## src/rtl/mem_arb_pkg.sv

```systemverilog
// Shared types and tag helpers for the two-client memory port arbiter.
package mem_arb_pkg;

    typedef enum logic [1:0] {
        IDLE,
        REQ,
        WDATA
    } state_t;

    typedef logic client_id_t;

    // Build a memory-side tag by placing the client ID above the client-local tag.
    function automatic logic [31:0] mk_tag(input client_id_t id, input logic [31:0] tag,
                                           input int tag_bits);
        logic [31:0] id_bit;
        id_bit = {31'b0, id} << (tag_bits - 1);
        return id_bit | tag;
    endfunction

    // Recover the client ID from the top bit of a memory-side tag.
    function automatic client_id_t tag_id(input logic [31:0] tag, input int tag_bits);
        logic [31:0] shifted;
        shifted = tag >> (tag_bits - 1);
        return shifted[0];
    endfunction

endpackage

```

## src/rtl/rr_arbiter2.sv

```systemverilog
// Two-way round-robin pick: a lone requester wins, ties go to the client
// that did not win last time.
module rr_arbiter2
    import mem_arb_pkg::*;
(
    input  logic [1:0] valid,
    input  client_id_t last_grant,
    output logic       any,
    output client_id_t grant
);

    // Combinational pick; the caller registers the result.
    always_comb begin
        any   = |valid;
        grant = 1'b0;
        if (valid == 2'b11) begin
            grant = ~last_grant;
        end else if (valid[1]) begin
            grant = 1'b1;
        end
    end

endmodule

```

## src/rtl/mem_arbiter2.sv

```systemverilog
// Shares one memory request/write-data port between the icache (client 0)
// and the dcache (client 1); responses are routed back by the tag's top bit.
module mem_arbiter2
    import mem_arb_pkg::*;
#(
    parameter int ADDR_BITS   = 28,
    parameter int DATA_BITS   = 128,
    parameter int TAG_BITS    = 5,
    parameter int WRITE_BEATS = 4
) (
    input  logic                   clk,
    input  logic                   reset,

    input  logic                   c0_req_valid,
    output logic                   c0_req_ready,
    input  logic                   c0_req_rw,
    input  logic [ADDR_BITS-1:0]   c0_req_addr,
    input  logic [TAG_BITS-2:0]    c0_req_tag,
    input  logic                   c0_req_data_valid,
    output logic                   c0_req_data_ready,
    input  logic [DATA_BITS-1:0]   c0_req_data_bits,
    input  logic [DATA_BITS/8-1:0] c0_req_data_mask,
    output logic                   c0_resp_valid,
    output logic [TAG_BITS-2:0]    c0_resp_tag,
    output logic [DATA_BITS-1:0]   c0_resp_data,

    input  logic                   c1_req_valid,
    output logic                   c1_req_ready,
    input  logic                   c1_req_rw,
    input  logic [ADDR_BITS-1:0]   c1_req_addr,
    input  logic [TAG_BITS-2:0]    c1_req_tag,
    input  logic                   c1_req_data_valid,
    output logic                   c1_req_data_ready,
    input  logic [DATA_BITS-1:0]   c1_req_data_bits,
    input  logic [DATA_BITS/8-1:0] c1_req_data_mask,
    output logic                   c1_resp_valid,
    output logic [TAG_BITS-2:0]    c1_resp_tag,
    output logic [DATA_BITS-1:0]   c1_resp_data,

    output logic                   mem_req_valid,
    input  logic                   mem_req_ready,
    output logic                   mem_req_rw,
    output logic [ADDR_BITS-1:0]   mem_req_addr,
    output logic [TAG_BITS-1:0]    mem_req_tag,
    output logic                   mem_req_data_valid,
    input  logic                   mem_req_data_ready,
    output logic [DATA_BITS-1:0]   mem_req_data_bits,
    output logic [DATA_BITS/8-1:0] mem_req_data_mask,
    input  logic                   mem_resp_valid,
    input  logic [TAG_BITS-1:0]    mem_resp_tag,
    input  logic [DATA_BITS-1:0]   mem_resp_data
);

    localparam int BEAT_W = (WRITE_BEATS > 1) ? $clog2(WRITE_BEATS) : 1;
    localparam logic [BEAT_W-1:0] LAST_BEAT = BEAT_W'(WRITE_BEATS - 1);

    state_t            state, state_next;
    client_id_t        grant, grant_next;
    client_id_t        last_grant, last_grant_next;
    logic [BEAT_W-1:0] beat_cnt, beat_cnt_next;

    logic              arb_any;
    client_id_t        arb_grant;

    logic                   g_req_valid;
    logic                   g_req_rw;
    logic [ADDR_BITS-1:0]   g_req_addr;
    logic [TAG_BITS-2:0]    g_req_tag;
    logic                   g_data_valid;
    logic [DATA_BITS-1:0]   g_data_bits;
    logic [DATA_BITS/8-1:0] g_data_mask;

    rr_arbiter2 u_rr (
        .valid      ({c1_req_valid, c0_req_valid}),
        .last_grant (last_grant),
        .any        (arb_any),
        .grant      (arb_grant)
    );

    assign g_req_valid  = grant ? c1_req_valid      : c0_req_valid;
    assign g_req_rw     = grant ? c1_req_rw         : c0_req_rw;
    assign g_req_addr   = grant ? c1_req_addr       : c0_req_addr;
    assign g_req_tag    = grant ? c1_req_tag        : c0_req_tag;
    assign g_data_valid = grant ? c1_req_data_valid : c0_req_data_valid;
    assign g_data_bits  = grant ? c1_req_data_bits  : c0_req_data_bits;
    assign g_data_mask  = grant ? c1_req_data_mask  : c0_req_data_mask;

    // Responses carry no backpressure, so route them straight through by tag ID.
    assign c0_resp_valid = mem_resp_valid & (tag_id(32'(mem_resp_tag), TAG_BITS) == 1'b0);
    assign c1_resp_valid = mem_resp_valid & (tag_id(32'(mem_resp_tag), TAG_BITS) == 1'b1);
    assign c0_resp_tag   = mem_resp_tag[TAG_BITS-2:0];
    assign c1_resp_tag   = mem_resp_tag[TAG_BITS-2:0];
    assign c0_resp_data  = mem_resp_data;
    assign c1_resp_data  = mem_resp_data;

    // State, grant and beat registers; client 0 wins the first tie after reset.
    always_ff @(posedge clk or posedge reset) begin
        if (reset) begin
            state      <= IDLE;
            grant      <= 1'b0;
            last_grant <= 1'b1;
            beat_cnt   <= '0;
        end else begin
            state      <= state_next;
            grant      <= grant_next;
            last_grant <= last_grant_next;
            beat_cnt   <= beat_cnt_next;
        end
    end

    // Next-state logic and port muxing; only the granted client ever sees a ready.
    always_comb begin
        state_next         = state;
        grant_next         = grant;
        last_grant_next    = last_grant;
        beat_cnt_next      = beat_cnt;
        mem_req_valid      = 1'b0;
        mem_req_rw         = 1'b0;
        mem_req_addr       = '0;
        mem_req_tag        = '0;
        mem_req_data_valid = 1'b0;
        mem_req_data_bits  = '0;
        mem_req_data_mask  = '0;
        c0_req_ready       = 1'b0;
        c1_req_ready       = 1'b0;
        c0_req_data_ready  = 1'b0;
        c1_req_data_ready  = 1'b0;

        unique case (state)
            IDLE: begin
                if (arb_any) begin
                    grant_next = arb_grant;
                    state_next = REQ;
                end
            end
            REQ: begin
                mem_req_valid = g_req_valid;
                mem_req_rw    = g_req_rw;
                mem_req_addr  = g_req_addr;
                mem_req_tag   = TAG_BITS'(mk_tag(grant, 32'(g_req_tag), TAG_BITS));
                if (grant) begin
                    c1_req_ready = mem_req_ready;
                end else begin
                    c0_req_ready = mem_req_ready;
                end
                if (g_req_valid && mem_req_ready) begin
                    last_grant_next = grant;
                    if (g_req_rw) begin
                        beat_cnt_next = '0;
                        state_next    = WDATA;
                    end else begin
                        state_next = IDLE;
                    end
                end
            end
            WDATA: begin
                mem_req_data_valid = g_data_valid;
                mem_req_data_bits  = g_data_bits;
                mem_req_data_mask  = g_data_mask;
                if (grant) begin
                    c1_req_data_ready = mem_req_data_ready;
                end else begin
                    c0_req_data_ready = mem_req_data_ready;
                end
                if (g_data_valid && mem_req_data_ready) begin
                    if (beat_cnt == LAST_BEAT) begin
                        beat_cnt_next = '0;
                        state_next    = IDLE;
                    end else begin
                        beat_cnt_next = beat_cnt + 1'b1;
                    end
                end
            end
            default: state_next = IDLE;
        endcase
    end

endmodule

```

## config.mk

```make
export PLATFORM = ihp-sg13g2
export DESIGN_NAME = mem_arbiter2
export DESIGN_NICKNAME = d
export VERILOG_FILES = /design/src/rtl/mem_arb_pkg.sv /design/src/rtl/rr_arbiter2.sv /design/src/rtl/mem_arbiter2.sv
export SDC_FILE = /design/constraint.sdc
export NUM_CORES = 1
export LEC_CHECK = 0
export ABC_AREA = 1
export ABC_CLOCK_PERIOD_IN_PS = 2100
export BUFFER_PORTS_ARGS = -buffer_cell sg13g2_buf_2
export CAP_MARGIN = 20
export CORE_AREA = 18 18 308 311
export CTS_CLUSTER_SIZE = 8
export DETAILED_ROUTE_END_ITERATION = 8
export DIE_AREA = 0 0 326 329
export PLACE_DENSITY = 0.36
export SLEW_MARGIN = 20
export SYNTH_ARGS = -nofsm -noshare
export SYNTH_HDL_FRONTEND = slang
export SYNTH_HIERARCHICAL = 1
export SYNTH_SLANG_ARGS = --single-unit
```

## constraint.sdc

```tcl
create_clock -name clk -period 2.1 [get_ports clk]
set_clock_uncertainty 0.1 [all_clocks]
set_input_delay 0.315 -clock clk [delete_from_list [all_inputs] [get_ports clk]]
set_output_delay 0.315 -clock clk [all_outputs]
set_load 0.01 [all_outputs]
```

## Word level (Yosys, flattened, before mapping)

Cells that the tools add are included.

- Word-level logic and storage cells: 63
- Output and inout port bits: 450
- Flip-flop bits (word level): 6
- Input bits: 496

- Reductions and logical operators: 9
- Bitwise logic cells: 5
- Add/subtract/negate cells: 1
- Mux-type cells: 35
- Eq/ne operators: 9

Operators by type and width:

| operator | number |
|---|---|
| $mux W128 | 2 |
| $mux W28 | 2 |
| $mux W16 | 2 |
| $mux W2 | 9 |
| $mux W1 | 16 |
| $ne A2 B2 Y1 const B | 5 |
| $reduce_and A4 Y1 | 2 |
| $eq A2 B2 Y1 const B | 3 |
| $pmux W2 S3 | 1 |
| $mux W5 | 1 |
| $or A5 B4 Y5 | 1 |
| $mux W4 | 1 |
| $pmux W2 S2 | 1 |
| $reduce_and A2 Y1 | 2 |
| $add A2 B1 Y2 const B | 1 |
| $and A1 B1 Y1 | 2 |
| $eq A2 B1 Y1 const B | 1 |
| $logic_and A1 B1 Y1 | 2 |
| $logic_not A2 Y1 | 1 |
| $not A1 Y1 | 2 |
| $reduce_bool A2 Y1 | 1 |
| $reduce_or A2 Y1 | 1 |

## Longest topological paths before layout

Gate-level depths: netlist of the first run.

- Word-level depth: 4
- Gate-level depth with buffers: 9
- Gate-level depth less buffers: 8

## Cells and area by module

Netlist of the first run, hierarchy kept.

By module, submodules not included:

| module | cells an instance | seq. area each (µm²) | instances | area each (µm²) |
|---|---|---|---|---|
| mem_arbiter2 | 923 | 293.9 | 1 | 7684.0 |
| rr_arbiter2 | 3 | 0.0 | 1 | 34.5 |

## Worst setup path after synthesis of the first run

OpenSTA, ideal clock, no wires.

- Kind: reg-to-output
- From: reg state[1]
- To: out mem_req_data_bits[100]
- Slack: 957 ps
- Cell stages (with the launch flop): 7
- Data required time: 1685 ps
- Arrival time: 728 ps
- Buffers on the path: 2
- Path through: dfrbpq_1 > inv_4 > nor2_2 > buf_8 > buf_4 > o21ai_1 > a21oi_1

- Word-level cells in the longest chain between the ends: 2

RTL lines:

| what | RTL line | RTL |
|---|---|---|
| from (decl) | mem_arbiter2.sv:57 | `state_t state, state_next;` |
| from (signal assigned) | mem_arbiter2.sv:104 | `state <= state_next;` |
| $eq A2 B2 Y1 | mem_arbiter2.sv:129 | `unique case (state)` |
| $mux W128 | mem_arbiter2.sv:129 |  |
| to (decl) | mem_arbiter2.sv:47 | `output logic [DATA_BITS-1:0] mem_req_data_bits,` |

Every way passes these cells.

## Worst setup path after layout of the first run

- From: reg state[1]
- To: out mem_req_data_bits[74]

Same word-level chain as after synthesis.

==> flow_summary.json, run 1 <==
{
  "relSlewSlack_pct": 92.0,
  "grt_max_degree": 9,
  "multi_input_area_mm2": 0.00365,
  "finalHoldViolations": 0,
  "die_area_mm2": 0.107,
  "crit_arrival_ns": 1.37,
  "pin_count": 946,
  "rows": 77,
  "seqPwrFrac_pct": 7.3,
  "root_buffer": "buf_16",
  "via_count": 6686,
  "routed_wl_um": 51100,
  "place_congestion": 0.636,
  "power.internal_mw": 1.53,
  "min_period_ns": 1.78,
  "postCtsSetupRepairBufs": 0,
  "timing.max_cap.violations": 0,
  "core-area_mm2": 0.0842,
  "slew_viol_final": 0,
  "nNetsFinal": 1756,
  "clockBufferDepth": 2,
  "worstPathMaxFanout": 8,
  "swShare_pct": 55.7,
  "whs_ns": 0.192,
  "ys_types": 21,
  "seq_area_frac_synth_pct": 3.81,
  "drv_fanout": 0,
  "wl_metal3_um": 25300,
  "rsz0062_at_grt": "no",
  "power_per_cell_area_mw_per_mm2": 316,
  "cts_tree": "built",
  "syn2layout_area_growth_pct": 42.0,
  "grt_pass1_vias": 6992,
  "initial_core_util_pct": 9.16,
  "nWellTaps": 0,
  "final_antenna_net_count": 0,
  "drive_gt1_share_pct": 45.8,
  "antennaDiodeCount": 0,
  "grt_use_total_pct": 5.76,
  "synthCells": 926,
  "synth.avg_cell_area_um2": 8.34,
  "wl_metal4_um": 1460,
  "endpoint_kind": "output port",
  "first_pass_iters": 4,
  "ff_latch_area_um2": 294,
  "fillCellCount": 6516,
  "grt.overflow.total": 0,
  "h-tree-depth": 1,
  "grt_pass1_wl_um": 65500,
  "die_height_um": 329,
  "critPathLaunchType": "flip-flop",
  "yosysWarnings": 4,
  "layout_commonest_cell": "buf_2",
  "postCtsHoldBufs": 0,
  "drcViolationCount": 0,
  "die-width_um": 326,
  "clk_latency_ns": 0.12,
  "portBuffers": 549,
  "cts.clk_slew.worst_paths_ns": 0.02,
  "p_sw_mw": 1.93,
  "path_class": "flip-flop to output port",
  "dp_hpwl_um": 47300,
  "fin_setup_tns_ns": 0,
  "cts.sinks": 6,
  "tightest_slew_ns": 0.201,
  "r2r_setup_slack_ns": 0.78,
  "cts_inserted_buffers": 3,
  "fmax_ghz": 0.561,
  "syn_nets": 1422,
  "vias_per_cell": 5.31,
  "crit_required_ns": 1.68,
  "antenna_found_initial": 0,
  "holdCritPathClass": "flip-flop to flip-flop",
  "combPwrFrac_pct": 85.3,
  "clockPowerShare_pct": 7.4,
  "synth_ff_type": "dfrbpq_1",
  "synthesis.area_mm2": 0.00772,
  "avgRoutedWirePerCell_um": 40.6,
  "drt-initial-drc-count": 415,
  "wl_metal2_um": 23600,
  "period_share_pct": 84.9,
  "setup_viol": 0,
  "power_leakage_nw": 4610,
  "yosys_register_bits": 6,
  "ir_drop_mv": 4.41,
  "mostFrequentLayoutCells": "556 x buf_2, 183 x inv_1, 182 x a21oi_1",
  "ctsResizeCount": 0,
  "outcome": "complete, no violations"
}
power by group through the flow:
stage	sequential, mW	combinational (mW)	clock [mW]
2_1_floorplan	0.239	1.85	0
3_3_place_gp	0.254	3.02	0
3_5_place_dp	0.256	3.01	0
4_1_cts	0.254	3.02	0.256
5_1_grt	0.258	3.30	0.264
6_report	0.253	2.96	0.257
cell usage after synthesis, types with 5 or more instances:
| cell type | number | area share [%] |
|---|---|---|
| nor3_1 | 6 | 0.71 |
| o21ai_1 | 177 | 21 |
| a21oi_1 | 182 | 21 |
| buf_2 | 36 | 4.2 |
| nand2_1 | 24 | 2.3 |
| buf_1 | 267 | 25 |
| dfrbpq_1 | 6 | 3.8 |
| buf_8 | 12 | 3.7 |
| buf_4 | 8 | 1.5 |
| nor2_1 | 5 | 0.47 |
| nand3_1 | 5 | 0.59 |
| inv_1 | 183 | 13 |
final cells by class:
class / instances / area share [%]
sequential: 6 / 2.68
clock buffer: 3 / 1.24
inverter: 189 / 9.69
multi-input combinational: 407 / 33.3
timing repair buffer: 653 / 53.0
path summary, 6_finish.rpt:
check                      startpoint               endpoint  cells after the start
min                        last_grant             last_grant                      2
min reg2reg                last_grant             last_grant                      2
max reg2reg                     grant            beat_cnt[1]                     10
min in group asynchronous       reset             last_grant                      2
max                          state[1]  mem_req_data_bits[74]                      8
max in group asynchronous       reset               state[1]                      2
sequential cells by signal, summed over array words and instances (netlist names):
register,count
beat_cnt,2
grant,1
last_grant,1
state,2
per-layer routing:
layer / share of wire [%] / global-route usage [%] / up-vias
Metal1: - / - / 3318
Metal2: 46 / 12.1 / 3203
Metal3: 49 / 10.6 / 151
Metal4: 2.9 / 0.112 / 14
Metal5: 1.4 / 0.307 / -
cell families after synthesis:
group / count (synthesis) / synth area share (%)
AOI/OAI and AO/OA: 360 / 42.4
buffers and inverters: 513 / 48.8
DFF: 6 / 3.81
and+or+nand+nor: 47 / 4.96
worst max-delay path, cell delays in order, from the launching register on:
cell	delay, ns
dfrbpq_1	0.23
inv_4	0.04
nor2_2	0.07
buf_2	0.16
buf_1	0.19
buf_1	0.20
o21ai_1	0.08
a21oi_1	0.15
buf_2	0.13
metrics by stage:
step	cell area [µm²]	power (mW)	worst slack (ns)	instances	utilization [%]
CTS	11000	3.53	0.276	1258	13.0
global placement	10800	3.27	0.422	1255	12.8
detailed placement	10800	3.26	0.410	1255	12.8
floorplan	7720	2.09	0.957	926	-
global route	11000	3.83	0.149	1258	13.0
finish	11000	3.47	0.318	1258	13.0
Note: power is estimated with default switching activity, not from simulation.
==> inputs of run 2 (changes only) <==
--- a/config.mk
+++ b/config.mk
@@ -6,14 +6,14 @@
 export NUM_CORES = 1
 export LEC_CHECK = 0
 export ABC_AREA = 1
-export ABC_CLOCK_PERIOD_IN_PS = 2100
+export ABC_CLOCK_PERIOD_IN_PS = 1500
 export BUFFER_PORTS_ARGS = -buffer_cell sg13g2_buf_2
 export CAP_MARGIN = 20
-export CORE_AREA = 18 18 308 311
+export CORE_AREA = 18 18 307 310
 export CTS_CLUSTER_SIZE = 8
 export DETAILED_ROUTE_END_ITERATION = 8
-export DIE_AREA = 0 0 326 329
-export PLACE_DENSITY = 0.36
+export DIE_AREA = 0 0 325 328
+export PLACE_DENSITY = 0.37
 export SLEW_MARGIN = 20
 export SYNTH_ARGS = -nofsm -noshare
 export SYNTH_HDL_FRONTEND = slang
==> constraint.sdc (replaced) <==
create_clock -name clk -period 1.5 [get_ports clk]
set_clock_uncertainty 0.1 [all_clocks]
set_input_delay 0.225 -clock clk [delete_from_list [all_inputs] [get_ports clk]]
set_output_delay 0.225 -clock clk [all_outputs]
set_load 0.01 [all_outputs]
==> run 2 against run 1 <==
  * Setup slack worse by 0.21 ns
  * Clock-buffer cell count stayed put
  * Core utilization is 0.45 points higher
  * Non-clock buffer count is 8 higher
  * First-iteration DRC count is 2.4% higher
  * Global-route usage is 0.064 points higher
  * Total power is 50% higher
  * Critical path depth is 2 higher
  * Critical path type unchanged
  * Largest cell class unchanged
  * Largest power group unchanged
==> flow_summary.json, run 2 (same netlist as run 1, synthesis figures left out) <==
{
  "grt_pass1_wl_um": 65900,
  "layout_commonest_cell": "buf_2",
  "rows": 77,
  "p_sw_mw": 2.72,
  "clk_latency_ns": 0.12,
  "endpoint_kind": "output port",
  "worstPathMaxFanout": 8,
  "seqPwrFrac_pct": 6.7,
  "pin_count": 946,
  "place_congestion": 0.626,
  "cts.sinks": 6,
  "die-width_um": 325,
  "postCtsHoldBufs": 0,
  "drive_gt1_share_pct": 49.1,
  "power_leakage_nw": 4570,
  "grt_max_degree": 9,
  "core-area_mm2": 0.0840,
  "vias_per_cell": 5.29,
  "die_area_mm2": 0.107,
  "power_mw": 5.20,
  "crit_chain": "inv_4 -> nor2_2 -> buf_8 -> buf_8 -> buf_2 -> buf_8 -> buf_1 -> o21ai_1 -> a21oi_1 -> buf_2",
  "clockBufferDepth": 2,
  "cts_inserted_buffers": 3,
  "syn2layout_area_growth_pct": 46.4,
  "combPwrFrac_pct": 86.4,
  "rsz0062_at_grt": "no",
  "mostFrequentLayoutCells": "582 x buf_2, 183 x inv_1, 182 x a21oi_1",
  "critPathLaunchType": "flip-flop",
  "nWellTaps": 0,
  "fmax_ghz": 0.718,
  "final_antenna_net_count": 0,
  "grt_pass1_vias": 7041,
  "avgRoutedWirePerCell_um": 40.5,
  "timing.max_cap.violations": 0,
  "antenna_found_initial": 1,
  "initial_core_util_pct": 9.19,
  "antennaDiodeCount": 0,
  "clockPowerShare_pct": 7.0,
  "power.internal_mw": 2.48,
  "drv_fanout": 0,
  "crit_slowest_cell": "dfrbpq_2",
  "power_per_cell_area_mw_per_mm2": 461,
  "crit_required_ns": 1.17,
  "path_class": "flip-flop to output port",
  "cts_tree": "built",
  "nNetsFinal": 1764,
  "crit_top_cell": "buf_8",
  "dp_hpwl_um": 47200,
  "ir_drop_mv": 5.32,
  "grt.overflow.total": 0,
  "cpPeakStageDelay_ns": 0.21,
  "setup_viol": 0,
  "outcome": "complete, no violations",
  "period_share_pct": 92.8,
  "reg_top3": "beat_cnt x2, state x2",
  "first_pass_iters": 5,
  "routed_wl_um": 51200,
  "holdCritPathClass": "flip-flop to flip-flop",
  "die_height_um": 328,
  "multi_input_area_mm2": 0.00365,
  "drcViolationCount": 0,
  "tightest_slew_ns": 0.193,
  "ff_latch_area_um2": 296,
  "root_buffer": "buf_16",
  "portBuffers": 549,
  "via_count": 6700,
  "crit_arrival_ns": 1.07,
  "slew_viol_final": 0,
  "relSlewSlack_pct": 92.3,
  "whs_ns": 0.184,
  "min_period_ns": 1.39,
  "drt-initial-drc-count": 425,
  "fillCellCount": 6487,
  "fin_setup_tns_ns": 0,
  "swShare_pct": 52.2,
  "h-tree-depth": 1,
  "cts.clk_slew.worst_paths_ns": 0.02,
  "grt_use_total_pct": 5.83,
  "finalHoldViolations": 0
}
-- run 2: path summary, 6_finish.rpt --
kind                             from                     to  slack [ns]  depth (start not counted)
max                          state[1]  mem_req_data_bits[90]        0.11                         10
min                        last_grant             last_grant        0.18                          2
max reg2reg                     grant            beat_cnt[1]        0.32                         11
min reg2reg                last_grant             last_grant        0.18                          2
max in group asynchronous       reset               state[0]        0.91                          2
min in group asynchronous       reset             last_grant        0.37                          2
-- run 2: cell type report --
cell class,instances,area share (%)
sequential,6,2.62
inverter,189,9.40
clock buffer,3,1.20
multi-input combinational,407,32.3
timing repair buffer,661,54.4
-- run 2: repair_timing --
action / CTS / global route
setup buffers: 0 / 1
pin swaps: 0 / 1
endpoints found under the setup margin: 8 / 24
gates resized for setup: 2 / 10
-- run 2: power groups by stage --
| stage | Clock (mW) | Sequential, mW | Combinational (mW) |
|---|---|---|---|
| finish | 0.363 | 0.346 | 4.50 |
| global route | 0.372 | 0.353 | 5.01 |
| CTS | 0.361 | 0.347 | 4.52 |
| detailed placement | 0 | 0.347 | 4.51 |
| global placement | 0 | 0.345 | 4.54 |
| floorplan | 0 | 0.335 | 2.59 |
-- run 2: worst max-delay path, delay by kind of cell (launching register included) --
family | cells | cell delay (ns)
and+or+nand+nor | 1 | 0.06
DFF | 1 | 0.21
AOI/OAI and AO/OA | 2 | 0.11
buffers and inverters | 7 | 0.55
-- run 2: per-stage QoR --
| stage | std cells | util [%] | area (µm²) | setup slack, ns |
|---|---|---|---|---|
| 3_3_place_gp | 1261 | 13.2 | 11100 | 0.182 |
| 4_1_cts | 1265 | 13.4 | 11200 | 0.0206 |
| 6_report | 1266 | 13.5 | 11300 | 0.107 |
| 2_1_floorplan | 926 | - | 7720 | 0.447 |
| 3_5_place_dp | 1262 | 13.2 | 11100 | 0.0550 |
| 5_1_grt | 1266 | 13.5 | 11300 | 0.00155 |
-- run 2: layer usage --
layer	GRT usage [%]	wire [µm]	vias up
Metal2	11.9	23700	3224
Metal5	0.519	1190	-
Metal3	10.8	25500	126
Metal4	0.145	871	20
Metal1	-	-	3330
==> inputs of run 3 (changes only) <==
--- a/config.mk
+++ b/config.mk
@@ -7,9 +7,10 @@
 export LEC_CHECK = 0
 export ABC_AREA = 1
 export ABC_CLOCK_PERIOD_IN_PS = 1500
-export BUFFER_PORTS_ARGS = -buffer_cell sg13g2_buf_2
+export BUFFER_PORTS_ARGS = -buffer_cell sg13g2_buf_4
 export CAP_MARGIN = 20
 export CORE_AREA = 18 18 307 310
+export CTS_CLUSTER_DIAMETER = 60
 export CTS_CLUSTER_SIZE = 8
 export DETAILED_ROUTE_END_ITERATION = 8
 export DIE_AREA = 0 0 325 328
==> run 3 against run 2 <==
  * Fmax fell by 0.40%
  * Final area rose by 28%
  * Final cell count rose by 0.95%
  * Clock power barely moved
  * Global-route usage up 0.41 points
  * Combinational power is 20% higher
==> flow_summary.json, run 3 (same netlist as run 1, synthesis figures left out) <==
{
  "outcome": "complete, no violations",
  "final_area_mm2": 0.0144,
  "cts.clk_slew.worst_paths_ns": 0.02,
  "drcViolationCount": 0,
  "syn2layout_area_growth_pct": 87.1,
  "endpoint_kind": "output port",
  "pin_count": 946,
  "die_height_um": 328,
  "place_area_mm2": 0.0141,
  "rows": 77,
  "ir_drop_mv": 7.28,
  "postCtsHoldBufs": 0,
  "grt_pass1_vias": 7142,
  "mostFrequentLayoutCells": "558 x buf_4, 183 x inv_1, 180 x a21oi_1",
  "critPathLaunchType": "flip-flop",
  "avgRoutedWirePerCell_um": 42.2,
  "cts.sinks": 6,
  "rsz0062_at_grt": "no",
  "grt.overflow.total": 0,
  "crit_chain": "inv_8 -> buf_8 -> buf_2 -> buf_1 -> o21ai_1 -> a21oi_1 -> buf_4",
  "first_pass_iters": 4,
  "crit_arrival_ns": 1.07,
  "drv_fanout": 0,
  "h-tree-depth": 1,
  "drt-initial-drc-count": 389,
  "final_antenna_net_count": 0,
  "via_count": 6778,
  "vias_per_cell": 5.30,
  "layout_commonest_cell": "buf_4",
  "clockBufferDepth": 2,
  "finalHoldViolations": 0,
  "grt_max_degree": 9,
  "cts_inserted_buffers": 3,
  "routed_wl_um": 54000,
  "fmax_ghz": 0.715,
  "min_period_ns": 1.40,
  "grt_pass1_wl_um": 70000,
  "whs_ns": 0.192,
  "portBuffers": 549,
  "initial_core_util_pct": 9.19,
  "crit_required_ns": 1.17,
  "period_share_pct": 93.2,
  "power_per_cell_area_mw_per_mm2": 422,
  "root_buffer": "buf_16",
  "worstPathMaxFanout": 8,
  "cpPeakStageDelay_ns": 0.20,
  "holdCritPathClass": "flip-flop to flip-flop",
  "antenna_found_initial": 0,
  "setup_viol": 0,
  "crit_slowest_cell": "dfrbpq_2",
  "power_leakage_nw": 4460,
  "tightest_slew_ns": 0.223,
  "timing.max_cap.violations": 0,
  "reg_top3": "beat_cnt x2, state x2",
  "core-area_mm2": 0.0840,
  "grt_use_total_pct": 6.24,
  "slew_viol_final": 0,
  "die-width_um": 325,
  "nNetsFinal": 1776,
  "place_congestion": 0.617,
  "antennaDiodeCount": 0,
  "cts_tree": "built",
  "clk_latency_ns": 0.12,
  "path_class": "flip-flop to output port",
  "relSlewSlack_pct": 91.1,
  "power_mw": 6.10,
  "drive_gt1_share_pct": 49.3,
  "die_area_mm2": 0.107,
  "nWellTaps": 0,
  "dp_hpwl_um": 50000
}
[run 3: worst max-delay path, delay by kind of cell (launching register included)]
| family | cells | cell delay [ns] |
|---|---|---|
| flops | 1 | 0.20 |
| compound gates | 2 | 0.19 |
| buf+inv | 5 | 0.56 |
[run 3: worst paths after layout]
path                            start                     to  slack [ns]  cells past startpoint
max in group asynchronous       reset               state[0]        0.93                      2
max                             grant  mem_req_data_bits[36]        0.10                      7
min                        last_grant             last_grant        0.19                      2
min in group asynchronous       reset                  grant        0.35                      2
max reg2reg                     grant               state[1]        0.19                     10
min reg2reg                last_grant             last_grant        0.19                      2
[run 3: layout make-up]
| cell class | count | area (µm²) |
|---|---|---|
| Inverter | 189 | 1060 |
| Sequential cell | 6 | 298 |
| Multi-Input combinational cell | 407 | 3670 |
| Fill cell | 6283 | 69500 |
| Clock buffer | 3 | 136 |
| Timing Repair Buffer | 673 | 9280 |
[run 3: stage by stage]
stage                      TNS, ns  utilization (%)  cells  setup slack, ns
after floorplan                  0                -    926            0.447
after global placement           0             16.7   1264            0.116
after detailed placement    -0.159             16.8   1267          -0.0388
after CTS                 -0.00797             17.0   1269         -0.00797
after global routing             0             17.2   1278        0.0000118
final                            0             17.2   1278            0.102
[run 3: layer usage]
metal   routed length, µm  track usage, %  up-vias  share of wire [%]
Metal3              26700            11.4       98                 49
Metal5               1180           0.515        -                2.2
Metal1                  -               -     3361                  -
Metal2              25200            13.0     3302                 47
Metal4                896           0.157       17                1.7
[run 3: timing repair]
| item | CTS | global route |
|---|---|---|
| resized for setup | 14 | 23 |
| pin swaps | 0 | 1 |
| setup buffers | 0 | 9 |
| setup endpoints to repair | 59 | 117 |
[run 3: report_power, final]
part	total, mW	switching, mW	internal, mW
registers	0.350	0.0409	0.309
logic	5.39	2.75	2.63
clock network	0.362	0.0678	0.290
